### config.mk
export PLATFORM = asap7
export DESIGN_NAME = fp_cvt_seq
export DESIGN_NICKNAME = d
export VERILOG_FILES = /design/src/rtl/fp_pkg.sv /design/src/rtl/fp_unpack.sv /design/src/rtl/fp_cvt_seq.sv
export SDC_FILE = /design/constraint.sdc
export NUM_CORES = 1
export LEC_CHECK = 0
export BUFFER_PORTS_ARGS = -buffer_cell BUFx2_ASAP7_75t_R
export CAP_MARGIN = 20
export CORE_ASPECT_RATIO = 1.5
export CORE_MARGIN = 1
export CORE_UTILIZATION = 64
export CORNER = BC
export DETAILED_ROUTE_END_ITERATION = 10
export HOLD_SLACK_MARGIN = 2.0
export MAX_ROUTING_LAYER = M5
export PLACE_DENSITY = 0.92
export SLEW_MARGIN = 25
export SYNTH_ARGS = -nofsm -noshare
export SYNTH_HDL_FRONTEND = slang
export SYNTH_SLANG_ARGS = --single-unit
### constraint.sdc
# times in ps, capacitances in fF
create_clock -name clk -period 500 [get_ports clk]
set_input_delay 25 -clock clk [delete_from_list [all_inputs] [get_ports clk]]
set_output_delay 25 -clock clk [all_outputs]
set_load 0.5 [all_outputs]
### src/rtl/fp_pkg.sv
// rtl/fp_pkg.sv - shared constants and types for the float-to-word converter
package fp_pkg;
   localparam int LOG_W  = 5;
   localparam int EXP_W  = 8;
   localparam int MANT_W = 23;

   localparam int unsigned EXP_BIAS     = 127;
   localparam int unsigned EXP_SHIFT0   = 150;
   localparam int unsigned EXP_MAX_NORM = 157;
   localparam int unsigned EXP_OVF      = 158;
   localparam int unsigned EXP_SPECIAL  = 255;

   typedef enum logic [1:0] {S_IDLE, S_SHIFT, S_DONE} state_t;

   typedef enum logic [2:0] {CLS_NORMAL, CLS_NAN, CLS_INF, CLS_SMALL, CLS_OVF} cls_t;
endpackage

### src/rtl/fp_unpack.sv
// rtl/fp_unpack.sv - splits a single-precision operand and classifies it
module fp_unpack
   import fp_pkg::*;
#(
   parameter int LOGWIDTH  = LOG_W,
   parameter int EXPWIDTH  = EXP_W,
   parameter int MANTWIDTH = MANT_W
) (
   input  logic [EXPWIDTH+MANTWIDTH:0] a,
   output logic                        sign,
   output logic [MANTWIDTH:0]          mant_h,
   output cls_t                        cls,
   output logic [LOGWIDTH-1:0]         shamt,
   output logic                        shl,
   output logic                        exact_min
);

   logic [EXPWIDTH-1:0]  exp_f;
   logic [MANTWIDTH-1:0] mant_f;
   int unsigned          e_i;

   assign sign   = a[EXPWIDTH+MANTWIDTH];
   assign exp_f  = a[MANTWIDTH +: EXPWIDTH];
   assign mant_f = a[MANTWIDTH-1:0];
   assign mant_h = {1'b1, mant_f};

   // Classify by exponent and derive the shift that aligns the binary point with bit 0
   always_comb begin
      e_i       = 32'(exp_f);
      cls       = CLS_NORMAL;
      shamt     = '0;
      shl       = 1'b0;
      exact_min = 1'b0;
      if (e_i == EXP_SPECIAL) begin
         cls = (mant_f != '0) ? CLS_NAN : CLS_INF;
      end else if (e_i < EXP_BIAS) begin
         cls = CLS_SMALL;
      end else if (e_i > EXP_MAX_NORM) begin
         cls       = CLS_OVF;
         exact_min = sign && (e_i == EXP_OVF) && (mant_f == '0);
      end else if (e_i >= EXP_SHIFT0) begin
         shl   = 1'b1;
         shamt = LOGWIDTH'(e_i - EXP_SHIFT0);
      end else begin
         shamt = LOGWIDTH'(EXP_SHIFT0 - e_i);
      end
   end

endmodule

### src/rtl/fp_cvt_seq.sv
// rtl/fp_cvt_seq.sv - sequential float-to-word conversion, one bit shift per cycle
module fp_cvt_seq
   import fp_pkg::*;
#(
   parameter int LOGWIDTH  = LOG_W,
   parameter int EXPWIDTH  = EXP_W,
   parameter int MANTWIDTH = MANT_W
) (
   input  logic                        clk,
   input  logic                        reset,
   input  logic [EXPWIDTH+MANTWIDTH:0] diA,
   input  logic                        ciValid,
   output logic                        coReady,
   output logic [2**LOGWIDTH-1:0]      doY,
   output logic                        doNAN,
   output logic                        doINF,
   output logic                        doValid,
   input  logic                        ciReady
);

   localparam int WIDTH = 2**LOGWIDTH;
   localparam logic [WIDTH-1:0] INT_MAX = {1'b0, {(WIDTH-1){1'b1}}};
   localparam logic [WIDTH-1:0] INT_MIN = {1'b1, {(WIDTH-1){1'b0}}};

   state_t               state, state_n;
   logic [LOGWIDTH-1:0]  n;
   logic                 shl;
   logic [WIDTH-1:0]     mag;
   logic                 sign;
   logic                 forced;
   logic [WIDTH-1:0]     f_y;
   logic                 f_nan, f_inf;

   logic                 u_sign, u_shl, u_exact_min;
   logic [MANTWIDTH:0]   u_mant;
   cls_t                 u_cls;
   logic [LOGWIDTH-1:0]  u_shamt;

   logic                 acc_forced;
   logic [WIDTH-1:0]     acc_y;
   logic                 acc_nan, acc_inf;

   fp_unpack #(
      .LOGWIDTH  (LOGWIDTH),
      .EXPWIDTH  (EXPWIDTH),
      .MANTWIDTH (MANTWIDTH)
   ) u_unpack (
      .a         (diA),
      .sign      (u_sign),
      .mant_h    (u_mant),
      .cls       (u_cls),
      .shamt     (u_shamt),
      .shl       (u_shl),
      .exact_min (u_exact_min)
   );

   // Forced result for operands whose answer does not come from the shifter
   always_comb begin
      acc_forced = 1'b1;
      acc_y      = '0;
      acc_nan    = 1'b0;
      acc_inf    = 1'b0;
      case (u_cls)
         CLS_NAN: begin
            acc_y   = INT_MAX;
            acc_nan = 1'b1;
         end
         CLS_INF: begin
            acc_y   = u_sign ? INT_MIN : INT_MAX;
            acc_inf = 1'b1;
         end
         CLS_OVF: begin
            acc_y   = u_sign ? INT_MIN : INT_MAX;
            acc_inf = !u_exact_min;
         end
         CLS_SMALL: acc_y = '0;
         default:   acc_forced = 1'b0;
      endcase
   end

   // State register
   always_ff @(posedge clk) begin
      if (!reset) state <= S_IDLE;
      else        state <= state_n;
   end

   // Next-state and handshake outputs
   always_comb begin
      state_n = state;
      coReady = 1'b0;
      doValid = 1'b0;
      case (state)
         S_IDLE: begin
            coReady = 1'b1;
            if (ciValid) state_n = S_SHIFT;
         end
         S_SHIFT: if (n == '0) state_n = S_DONE;
         S_DONE: begin
            doValid = 1'b1;
            if (ciReady) state_n = S_IDLE;
         end
         default: state_n = S_IDLE;
      endcase
   end

   // Operand capture, serial shifting and result register
   always_ff @(posedge clk) begin
      if (!reset) begin
         n      <= '0;
         shl    <= 1'b0;
         mag    <= '0;
         sign   <= 1'b0;
         forced <= 1'b0;
         f_y    <= '0;
         f_nan  <= 1'b0;
         f_inf  <= 1'b0;
         doY    <= '0;
         doNAN  <= 1'b0;
         doINF  <= 1'b0;
      end else begin
         case (state)
            S_IDLE: if (ciValid) begin
               sign   <= u_sign;
               mag    <= WIDTH'(u_mant);
               n      <= acc_forced ? '0 : u_shamt;
               shl    <= u_shl;
               forced <= acc_forced;
               f_y    <= acc_y;
               f_nan  <= acc_nan;
               f_inf  <= acc_inf;
            end
            S_SHIFT: begin
               if (n != '0) begin
                  mag <= shl ? (mag << 1) : (mag >> 1);
                  n   <= n - LOGWIDTH'(1);
               end else begin
                  doY   <= forced ? f_y : (sign ? ('0 - mag) : mag);
                  doNAN <= f_nan;
                  doINF <= f_inf;
               end
            end
            default: ;
         endcase
      end
   end

endmodule

==> impl_metrics.toml, run 1 <==
[grt]
use_m3_pct = 22.7
grt_overflow = 0
grtUsageTotal_pct = 14.5
grt_pass1_vias = 5214
grtUsagem4_pct = 2.28
grt_start_max_net_pins = 73
grt_util_m2_pct = 25.3
busiest_layer = "M2"
grt_pass1_wl_mm = 2.40

[route]
dr.pass1.iters = 4
drt_iter0_markers = 266
vias = 5698
via_per_inst = 7.57
route.antenna.remaining_nets = 0
wl_per_cell_um = 1.94
drc = 0
totalWireLength_mm = 1.46

[timing]
fin_skew_ps = 3.20
min_period_ps = 302
period_share_pct = 60.3
hold_violations = 0
setup_viol = 0
slew_headroom_pct = 41.5
drv_slew = 0
max_clock_freq_mhz = 3320
rsz0062_at_grt = "no"
hold_slack_ps = 5.62
worstMarginPinSlew_ps = 187
fin_tns_setup_ps = 0

[place]
gp_congestion = 0.591
dpl.hpwl_mm = 1.07
port_buffers = 71

[clocking]
htreeDepth = 3
root_buffer = "BUFx4"
clk_latency_ps = 48
cts_buffer_depth = 2
cts_tree = "done"
clkTransAtPathRegs_ps = 18
cts_buffers = 9
cts.sinks = 80

[critical_path]
critical_path.cell_chain = "INVx1 > AND2x2 > AND3x1 > BUFx3 > OAI21x1 > AO21x1 > OA211x2"
max_stage_delay_ps = 66
cp.arrival_ps = 347
start_kind = "register"
cp.required_ps = 546
endpoint_kind = "register"
critPathMaxFanout = 36
critPathSlowestCell = "OAI21x1"
critical_path_class = "reg -> reg"

[pwr]
power_density_mw_per_mm2 = 10700
intPower_mw = 0.580
power.clock.fraction_pct = 21.1
peakVddDrop_v = 0.00291
netSwitchingPower_mw = 0.287
leakage_nw = 53.1
p_sw_share_pct = 33.1
p_comb_share_pct = 38.1
p_seq_share_pct = 40.8

[logic_synthesis]
synth-seq-cells = 80
syn_nets = 654
yosys.cell_types.count = 33
ys_warn_count = 1
yosysTopAreaCellShare_pct = 31.3
synthTopCellsByArea = "DFFHQNx1 31%, OA211x2 13%, AO21x1 9.9%, NAND2x1 6.9%, XNOR2x2 6.0%"
synth_top_area_cell = "DFFHQNx1"
ys_seq_area_share_pct = 31.3
syn-cell-area_um2 = 74.4
synthCells = 618
avgSynthCellArea_um2 = 0.120

[floorplanning]
fp.dieW_um = 10.8
rows = 48
chipHeight_um = 15.2
dieArea_um2 = 164
pin_count = 72
coreArea_um2 = 113
start_util_pct = 65.7

[layout]
areaGrowthSynthToFinish_pct = 8.58
final_common_cell = "AO21x1"
drive_gt1_share_pct = 39.6
nets = 688
layout_common_cells = "84 x AO21x1, 83 x OA211x2, 80 x DFFHQNx1"
diodes = 0

[run_status]
status = "finished clean"

[job]
max_cap_violations = 0

[min_path]
hold_class = "in -> reg"
## power groups by stage
stage	Sequential (mW)	Combinational [mW]	Clock, mW
after floorplan	0.336	0.309	0
after global placement	0.361	0.322	0
after detailed placement	0.362	0.327	0
after CTS	0.353	0.329	0.183
after global routing	0.356	0.344	0.190
final	0.354	0.330	0.183
## stage by stage
stage / setup WS (ps) / utilization (%) / power, mW / std cells / area [um2]
2_1_floorplan: 277 / - / 0.645 / 618 / 74.4
5_1_grt: 187 / 71.3 / 0.890 / 753 / 80.8
3_5_place_dp: 196 / 69.4 / 0.689 / 735 / 78.6
4_1_cts: 201 / 71.3 / 0.864 / 753 / 80.8
3_3_place_gp: 201 / 69.4 / 0.683 / 735 / 78.6
6_report: 198 / 71.3 / 0.867 / 753 / 80.8
## cell usage after synthesis
master and n:
NAND3x1 2, DFFHQNx1 80, XOR2x1 2, AND5x1 5, INVx1 69, AND4x2 1, AO21x1 84, NAND2x1 59
OR5x1 3, OR2x2 3, BUFx5 1, AOI21x1 7, AO31x2 3, OA21x2 17, AND2x2 24, AND4x1 20
AO32x1 5, XOR2x2 4, OA211x2 83, AOI211x1 1, OR4x1 5, OR3x1 9, AND3x1 18, XNOR2x1 1
AO32x2 1, NOR2x1 18, OAI21x1 8, AO22x1 1, AND5x2 2, BUFx6f 2, XNOR2x2 28, BUFx2 51
AO21x2 1
## state kept, by name, indices dropped and copies added (netlist names)
signal / cells
doINF: 1
doNAN: 1
doY: 32
f_inf: 1
f_nan: 1
f_y: 2
forced: 1
mag: 32
n: 5
shl: 1
sign: 1
state: 2
## worst max-delay path: cells and delay by family, from the launching register on
| kind | cells | cell delay (ps) |
|---|---|---|
| buffers and inverters | 2 | 51 |
| AO/OA/AOI/OAI | 3 | 123 |
| AND/OR/NAND/NOR | 2 | 71 |
| flip-flops | 1 | 42 |
## cell families (layout without fill, tap and decap cells)
logic type / after synthesis / count (layout) / share of synthesized area, %
XOR/XNOR: 35 / 35 / 7.60
AND/OR/NAND/NOR: 169 / 169 / 21.4
AO/OA/AOI/OAI: 211 / 211 / 30.0
buffers and inverters: 123 / 162 / 9.60
flip-flops: 80 / 80 / 31.3
## layout make-up
| class | count | area (um2) |
|---|---|---|
| clock buffer | 13 | 1.82 |
| tap | 96 | 2.80 |
| inverter | 69 | 3.02 |
| sequential | 80 | 23.3 |
| timing repair buffer | 77 | 5.67 |
| fill | 602 | 32.6 |
| clock inverter | 3 | 0.219 |
| multi-input combinational | 415 | 44.0 |
## worst paths after layout
check	cells after the start	start	slack, ps	end
worst max-delay path	7	state[0]$_SDFFE_PN0P_	198	doY[14]$_SDFFE_PN0P_
worst min-delay path	4	ciReady	6	state[1]$_SDFFE_PN0P_
worst min register to register	1	f_y[30]$_SDFFE_PN0P_	43	f_y[30]$_SDFFE_PN0P_
worst max register to register	7	state[0]$_SDFFE_PN0P_	198	doY[14]$_SDFFE_PN0P_
## what timing repair did
action	CTS	global route
endpoints found under the hold margin	2	0
setup buffers	0	0
hold buffers	2	0
gates resized for setup	0	0
setup endpoints to repair	0	0
## metal layers
layer / routed length [um] / share of wire, % / vias up
M4: 148 / 10 / 54
M3: 757 / 52 / 381
M5: 54 / 3.7 / 0
M6: 0 / 0 / 0
M7: 0 / 0 / -
M1: - / - / 2220
M2: 503 / 34 / 3043
(Power assumes the default switching activity.)
==> run 2: changes to the inputs <==
--- a/config.mk
+++ b/config.mk
@@ -9,12 +9,12 @@
 export CAP_MARGIN = 20
 export CORE_ASPECT_RATIO = 1.5
 export CORE_MARGIN = 1
-export CORE_UTILIZATION = 64
+export CORE_UTILIZATION = 53
 export CORNER = BC
 export DETAILED_ROUTE_END_ITERATION = 10
 export HOLD_SLACK_MARGIN = 2.0
 export MAX_ROUTING_LAYER = M5
-export PLACE_DENSITY = 0.92
+export PLACE_DENSITY = 0.82
 export SLEW_MARGIN = 25
 export SYNTH_ARGS = -nofsm -noshare
 export SYNTH_HDL_FRONTEND = slang
==> constraint.sdc (replaced) <==
# times in ps, capacitances in fF
create_clock -name clk -period 250 [get_ports clk]
set_input_delay 12.5 -clock clk [delete_from_list [all_inputs] [get_ports clk]]
set_output_delay 12.5 -clock clk [all_outputs]
set_load 0.5 [all_outputs]
==> run 2 against run 1 <==
  * Power increased by 97%
  * Clock-buffer cell count did not move
  * Critical path depth shrank 1
  * Largest cell class unchanged
  * Die area rose by 17%
  * Register-to-register slack got worse by 170 ps
  * Critical endpoint is now doY[31]$_SDFFE_PN0P_
  * Clock power rose by 69%
  * Final cell count rose by 8.2%
  * Wire length grew 1.8%
  * Via count is 2.2% higher
  * Maximum frequency up 35%
  * Critical path type unchanged
  * Clock skew up 0.87 ps
==> impl_metrics.toml, run 2 (synthesized netlist as in run 1, its figures left out) <==
[clocking]
ctsResizeCount = 0
cts_buffer_depth = 2
htreeDepth = 3
cts.sinks = 80
clk_latency_ps = 48
clkTransAtPathRegs_ps = 21
cts_buffers = 9
cts_tree = "done"
root_buffer = "BUFx4"

[grt]
grtUsageTotal_pct = 12.6
grt_overflow = 0
grt_pass1_vias = 5492
grt_start_max_net_pins = 59
grt_pass1_wl_mm = 2.48

[min_path]
hold_depth = 4
min_delay_worst_endpoint = "f_y[30]$_SDFFE_PN0P_"
hp-start = "diA[31]"
hold_class = "in -> reg"

[timing]
worstMarginPinSlew_ps = 116
setup_viol = 0
hold_slack_ps = 1.85
fin_tns_setup_ps = 0
hold_violations = 0
drv_slew = 0
rsz0062_at_grt = "no"
layout_setup_ws_ps = 26.7
max_clock_freq_mhz = 4480
min_period_ps = 223
period_share_pct = 89.3
slew_headroom_pct = 63.9
fin_skew_ps = 4.07

[place]
port_buffers = 71
post-place-ws_ps = 23.0
gp_congestion = 0.646
dpl.hpwl_mm = 1.14
placedInstanceArea_um2 = 81.2
dp.cells = 770

[pwr]
leakage_nw = 56.5
power_density_mw_per_mm2 = 20100
peakVddDrop_v = 0.00581
power_mw = 1.71

[floorplanning]
dieArea_um2 = 193
rows = 53
start_util_pct = 54.1
chipHeight_um = 16.5
fp.dieW_um = 11.7
pin_count = 72
coreArea_um2 = 138

[layout]
final_common_cell = "BUFx2"
multi_input_area_um2 = 44.0
design_area_um2 = 85.0
nFillCells = 722
drive_gt1_share_pct = 44.0
diodes = 0
areaGrowthSynthToFinish_pct = 14.2
layout_common_cells = "102 x BUFx2, 84 x AO21x1, 83 x OA211x2"
layout.cells.non_filler = 815
top_regs = "doY x32, mag x32, n x5"
nets = 741
regArea_um2 = 23.3
finalCoreUtilization_pct = 61.8

[critical_path]
reg2reg_depth = 6
max_stage_delay_ps = 50
rr_startpoint = "mag[4]$_SDFFE_PN0P_"
cp.required_ps = 289
cp.arrival_ps = 262
critPathMaxFanout = 8
cpMostUsedCell = "AND5x2"
critPathSlowestCell = "DFFHQNx1"
critical_path.cell_chain = "AND5x2 > AND5x2 > AO31x2 > OA211x2 > XOR2x1 > AO32x2"
regToRegSetupSlack_ps = 27
start_kind = "register"
endpoint_kind = "register"
path_buf_inv = 0
crit_family = "simple AND/OR/NAND/NOR gates"
r2r-end = "doY[31]$_SDFFE_PN0P_"
critical_path_class = "reg -> reg"

[route]
vias = 5821
via_per_inst = 7.14
drt_iter0_markers = 160
dr.pass1.iters = 3
totalWireLength_mm = 1.49
route.antenna.remaining_nets = 0
drc = 0
wl_per_cell_um = 1.83

[job]
max_cap_violations = 0

[run_status]
status = "finished clean"
run 2: timing repair:
action,CTS,global route
endpoints found under the hold margin,34,0
setup buffers,0,0
hold buffers,30,0
run 2: worst max-delay path by stage:
stage,from,to,slack [ps],cells after the start
after global placement,mag[4]$_SDFFE_PN0P_,doY[23]$_SDFFE_PN0P_,25,6
after floorplan,mag[3]$_SDFFE_PN0P_,doY[23]$_SDFFE_PN0P_,27,7
after CTS,mag[4]$_SDFFE_PN0P_,doY[31]$_SDFFE_PN0P_,27,6
final,mag[4]$_SDFFE_PN0P_,doY[31]$_SDFFE_PN0P_,27,6
after detailed placement,mag[4]$_SDFFE_PN0P_,doY[23]$_SDFFE_PN0P_,23,6
after global routing,mag[4]$_SDFFE_PN0P_,doY[23]$_SDFFE_PN0P_,23,6
run 2: power breakdown:
group          internal (mW)  switching, mW
clock                  0.141          0.167
combinational          0.392          0.345
sequential             0.604         0.0628
run 2: routing by layer:
layer,wire (um),global-route usage [%],vias to the layer above
M1,-,-,2324
M2,555,21.3,3102
M3,751,20.1,335
M4,122,2.35,60
M5,61,3.13,0
M6,0,-,0
M7,0,-,-
run 2: final cells by class:
class | instances | area share [%]
clock buffer | 13 | 1.71
tap | 106 | 3.64
multi-input combinational | 415 | 51.7
inverter | 69 | 3.55
clock inverter | 2 | 0.171
timing repair buffer | 130 | 11.8
sequential | 80 | 27.4
run 2: worst reg2reg max path: stages (launching register included):
cell,delay (ps)
DFFHQNx1,50
AND5x2,41
AND5x2,41
AO31x2,25
OA211x2,23
XOR2x1,15
AO32x2,21
==> run 3: changes to the inputs <==
--- a/config.mk
+++ b/config.mk
@@ -9,12 +9,12 @@
 export CAP_MARGIN = 20
 export CORE_ASPECT_RATIO = 1.5
 export CORE_MARGIN = 1
-export CORE_UTILIZATION = 53
+export CORE_UTILIZATION = 64
 export CORNER = BC
 export DETAILED_ROUTE_END_ITERATION = 10
 export HOLD_SLACK_MARGIN = 2.0
 export MAX_ROUTING_LAYER = M5
-export PLACE_DENSITY = 0.82
+export PLACE_DENSITY = 0.92
 export SLEW_MARGIN = 25
 export SYNTH_ARGS = -nofsm -noshare
 export SYNTH_HDL_FRONTEND = slang
==> constraint.sdc (replaced) <==
# times in ps, capacitances in fF
create_clock -name clk -period 286 [get_ports clk]
set_input_delay 14.3 -clock clk [delete_from_list [all_inputs] [get_ports clk]]
set_output_delay 14.3 -clock clk [all_outputs]
set_load 0.5 [all_outputs]
==> run 3 against run 2 <==
  * Clock power grew 9.7%
  * Wire length rose by 2.7%
  * First-iteration DRC count increased by 94%
  * Via count rose by 0.96%
  * Non-clock buffer count decreased by 18
  * Sequential share of layout area grew 0.42 points
  * Die area fell by 15%
  * Largest cell class unchanged
  * Largest power group is now sequential cells
  * Highest routed layer unchanged
==> impl_metrics.toml, run 3 (synthesized netlist as in run 1, its figures left out) <==
[run_status]
status = "finished clean"

[timing]
drv_slew = 0
setup_viol = 0
max_clock_freq_mhz = 4230
min_period_ps = 237
fin_tns_setup_ps = 0
worstMarginPinSlew_ps = 149
rsz0062_at_grt = "no"
fin_skew_ps = 3.46
period_share_pct = 82.7
hold_violations = 0
slew_headroom_pct = 53.5

[pwr]
p_sw_share_pct = 32.8
leakage_nw = 55.3
peakVddDrop_v = 0.00558
netSwitchingPower_mw = 0.507
p_seq_share_pct = 39.3
power.clock.fraction_pct = 22.0
intPower_mw = 1.04
power_density_mw_per_mm2 = 18500
p_comb_share_pct = 38.7

[layout]
areaGrowthSynthToFinish_pct = 12.5
drive_gt1_share_pct = 42.6
top_regs = "doY x32, mag x32, n x5"
layout.cells.non_filler = 788
final_common_cell = "BUFx2"
layout_common_cells = "102 x BUFx2, 84 x AO21x1, 83 x OA211x2"
diodes = 0
nets = 723

[critical_path]
endpoint_kind = "register"
r2r-end = "doY[16]$_SDFFE_PN0P_"
critPathSlowestCell = "DFFHQNx1"
timing.critical_path.to = "doY[16]$_SDFFE_PN0P_"
max_stage_delay_ps = 52
start_kind = "register"
critical_path_class = "reg -> reg"
critPathMaxFanout = 31
crit_start = "n[0]$_SDFFE_PN0P_"
regToRegSetupSlack_ps = 49
critical_path.cell_chain = "AND4x1 > AND3x1 > OAI21x1 > AO21x1 > OA211x2"
cp.required_ps = 332
cp.arrival_ps = 283
rr_startpoint = "n[0]$_SDFFE_PN0P_"
reg2reg_depth = 5

[floorplanning]
fp.dieW_um = 10.8
coreArea_um2 = 113
pin_count = 72
dieArea_um2 = 164
start_util_pct = 65.7
chipHeight_um = 15.2
rows = 48

[job]
max_cap_violations = 0

[clocking]
clk_latency_ps = 48
cts_buffers = 9
post-cts-setup-buffers = 0
cts_tree = "done"
clkTransAtPathRegs_ps = 19
ctsResizeCount = 0
root_buffer = "BUFx4"
htreeDepth = 3
cts.sinks = 80
cts_buffer_depth = 2

[route]
via_per_inst = 7.46
wl_per_cell_um = 1.94
drc = 0
route.antenna.remaining_nets = 0
drt_iter0_markers = 310
totalWireLength_mm = 1.53
dr.pass1.iters = 4
vias = 5877

[grt]
grt_start_max_net_pins = 49
grt_pass1_wl_mm = 2.49
grt_pass1_vias = 5418
grtUsageTotal_pct = 15.1
grt_overflow = 0

[place]
gp_congestion = 0.625
dpl.hpwl_mm = 1.11
dp.cells = 742
port_buffers = 71

[min_path]
hold_class = "in -> reg"
[run 3: cell count changes in the layout (fill, tap and decap cells not counted)]
| cell | previous run | this run |
|---|---|---|
| BUFx12 | 1 | 2 |
| BUFx24 | 0 | 1 |
| BUFx3 | 27 | 9 |
| BUFx4f | 2 | 1 |
| INVx3 | 2 | 1 |
| INVx5 | 0 | 1 |
[run 3: critical path: cells and delay by family, from the launching register on]
| kind | cells | cell delay (ps) |
|---|---|---|
| AND/OR/NAND/NOR | 2 | 67 |
| AO/OA/AOI/OAI | 3 | 107 |
| flip-flops | 1 | 52 |
[run 3: power by group through the flow]
stage,Clock [mW],Combinational [mW],Sequential [mW]
6_report,0.339,0.599,0.608
5_1_grt,0.352,0.622,0.612
4_1_cts,0.340,0.594,0.607
3_5_place_dp,0,0.583,0.623
3_3_place_gp,0,0.575,0.621
2_1_floorplan,0,0.540,0.587
[run 3: through the flow]
step | hold WS [ps] | instance area (um2) | setup slack (ps) | utilization [%] | power, mW
after floorplan | 22.1 | 74.4 | 62.8 | - | 1.13
after global placement | 34.3 | 79.4 | 52.4 | 70.0 | 1.20
after detailed placement | 34.5 | 79.4 | 49.6 | 70.0 | 1.21
after CTS | 2.47 | 83.7 | 54.3 | 73.8 | 1.54
after global routing | 3.94 | 83.7 | 47.6 | 73.9 | 1.59
final | 5.54 | 83.7 | 49.4 | 73.9 | 1.55
[run 3: what timing repair did]
item | CTS | global route
endpoints found under the hold margin | 29 | 2
endpoints found under the setup margin | 0 | 0
hold buffers | 29 | 1
[run 3: layout make-up]
| class | count | area [um2] |
|---|---|---|
| clock buffers | 14 | 2.01 |
| multi-input cells | 415 | 44.0 |
| inverters | 69 | 3.02 |
| repair buffers | 112 | 8.44 |
| well taps | 96 | 2.80 |
| clock inverters | 2 | 0.175 |
| flip-flops and latches | 80 | 23.3 |
| fillers | 564 | 29.6 |
[run 3: worst min-delay path by stage]
stage | cells after the start | endpoint | from | slack, ps
3_3_place_gp | 3 | state[1]$_SDFFE_PN0P_ | ciReady | 34
5_1_grt | 4 | f_y[30]$_SDFFE_PN0P_ | diA[31] | 4
4_1_cts | 2 | mag[26]$_SDFFE_PN0P_ | reset | 2
3_5_place_dp | 3 | state[1]$_SDFFE_PN0P_ | ciReady | 34
2_1_floorplan | 2 | state[1]$_SDFFE_PN0P_ | ciReady | 22
6_report | 4 | f_y[30]$_SDFFE_PN0P_ | diA[31] | 6
[run 3: layer usage]
| layer | up-vias | track usage, % | routed length [um] |
|---|---|---|---|
| M1 | 2291 | - | - |
| M3 | 406 | 24.2 | 799 |
| M7 | - | - | 0 |
| M5 | 0 | 3.15 | 47 |
| M2 | 3121 | 25.4 | 514 |
| M6 | 0 | - | 0 |
| M4 | 59 | 3.49 | 168 |
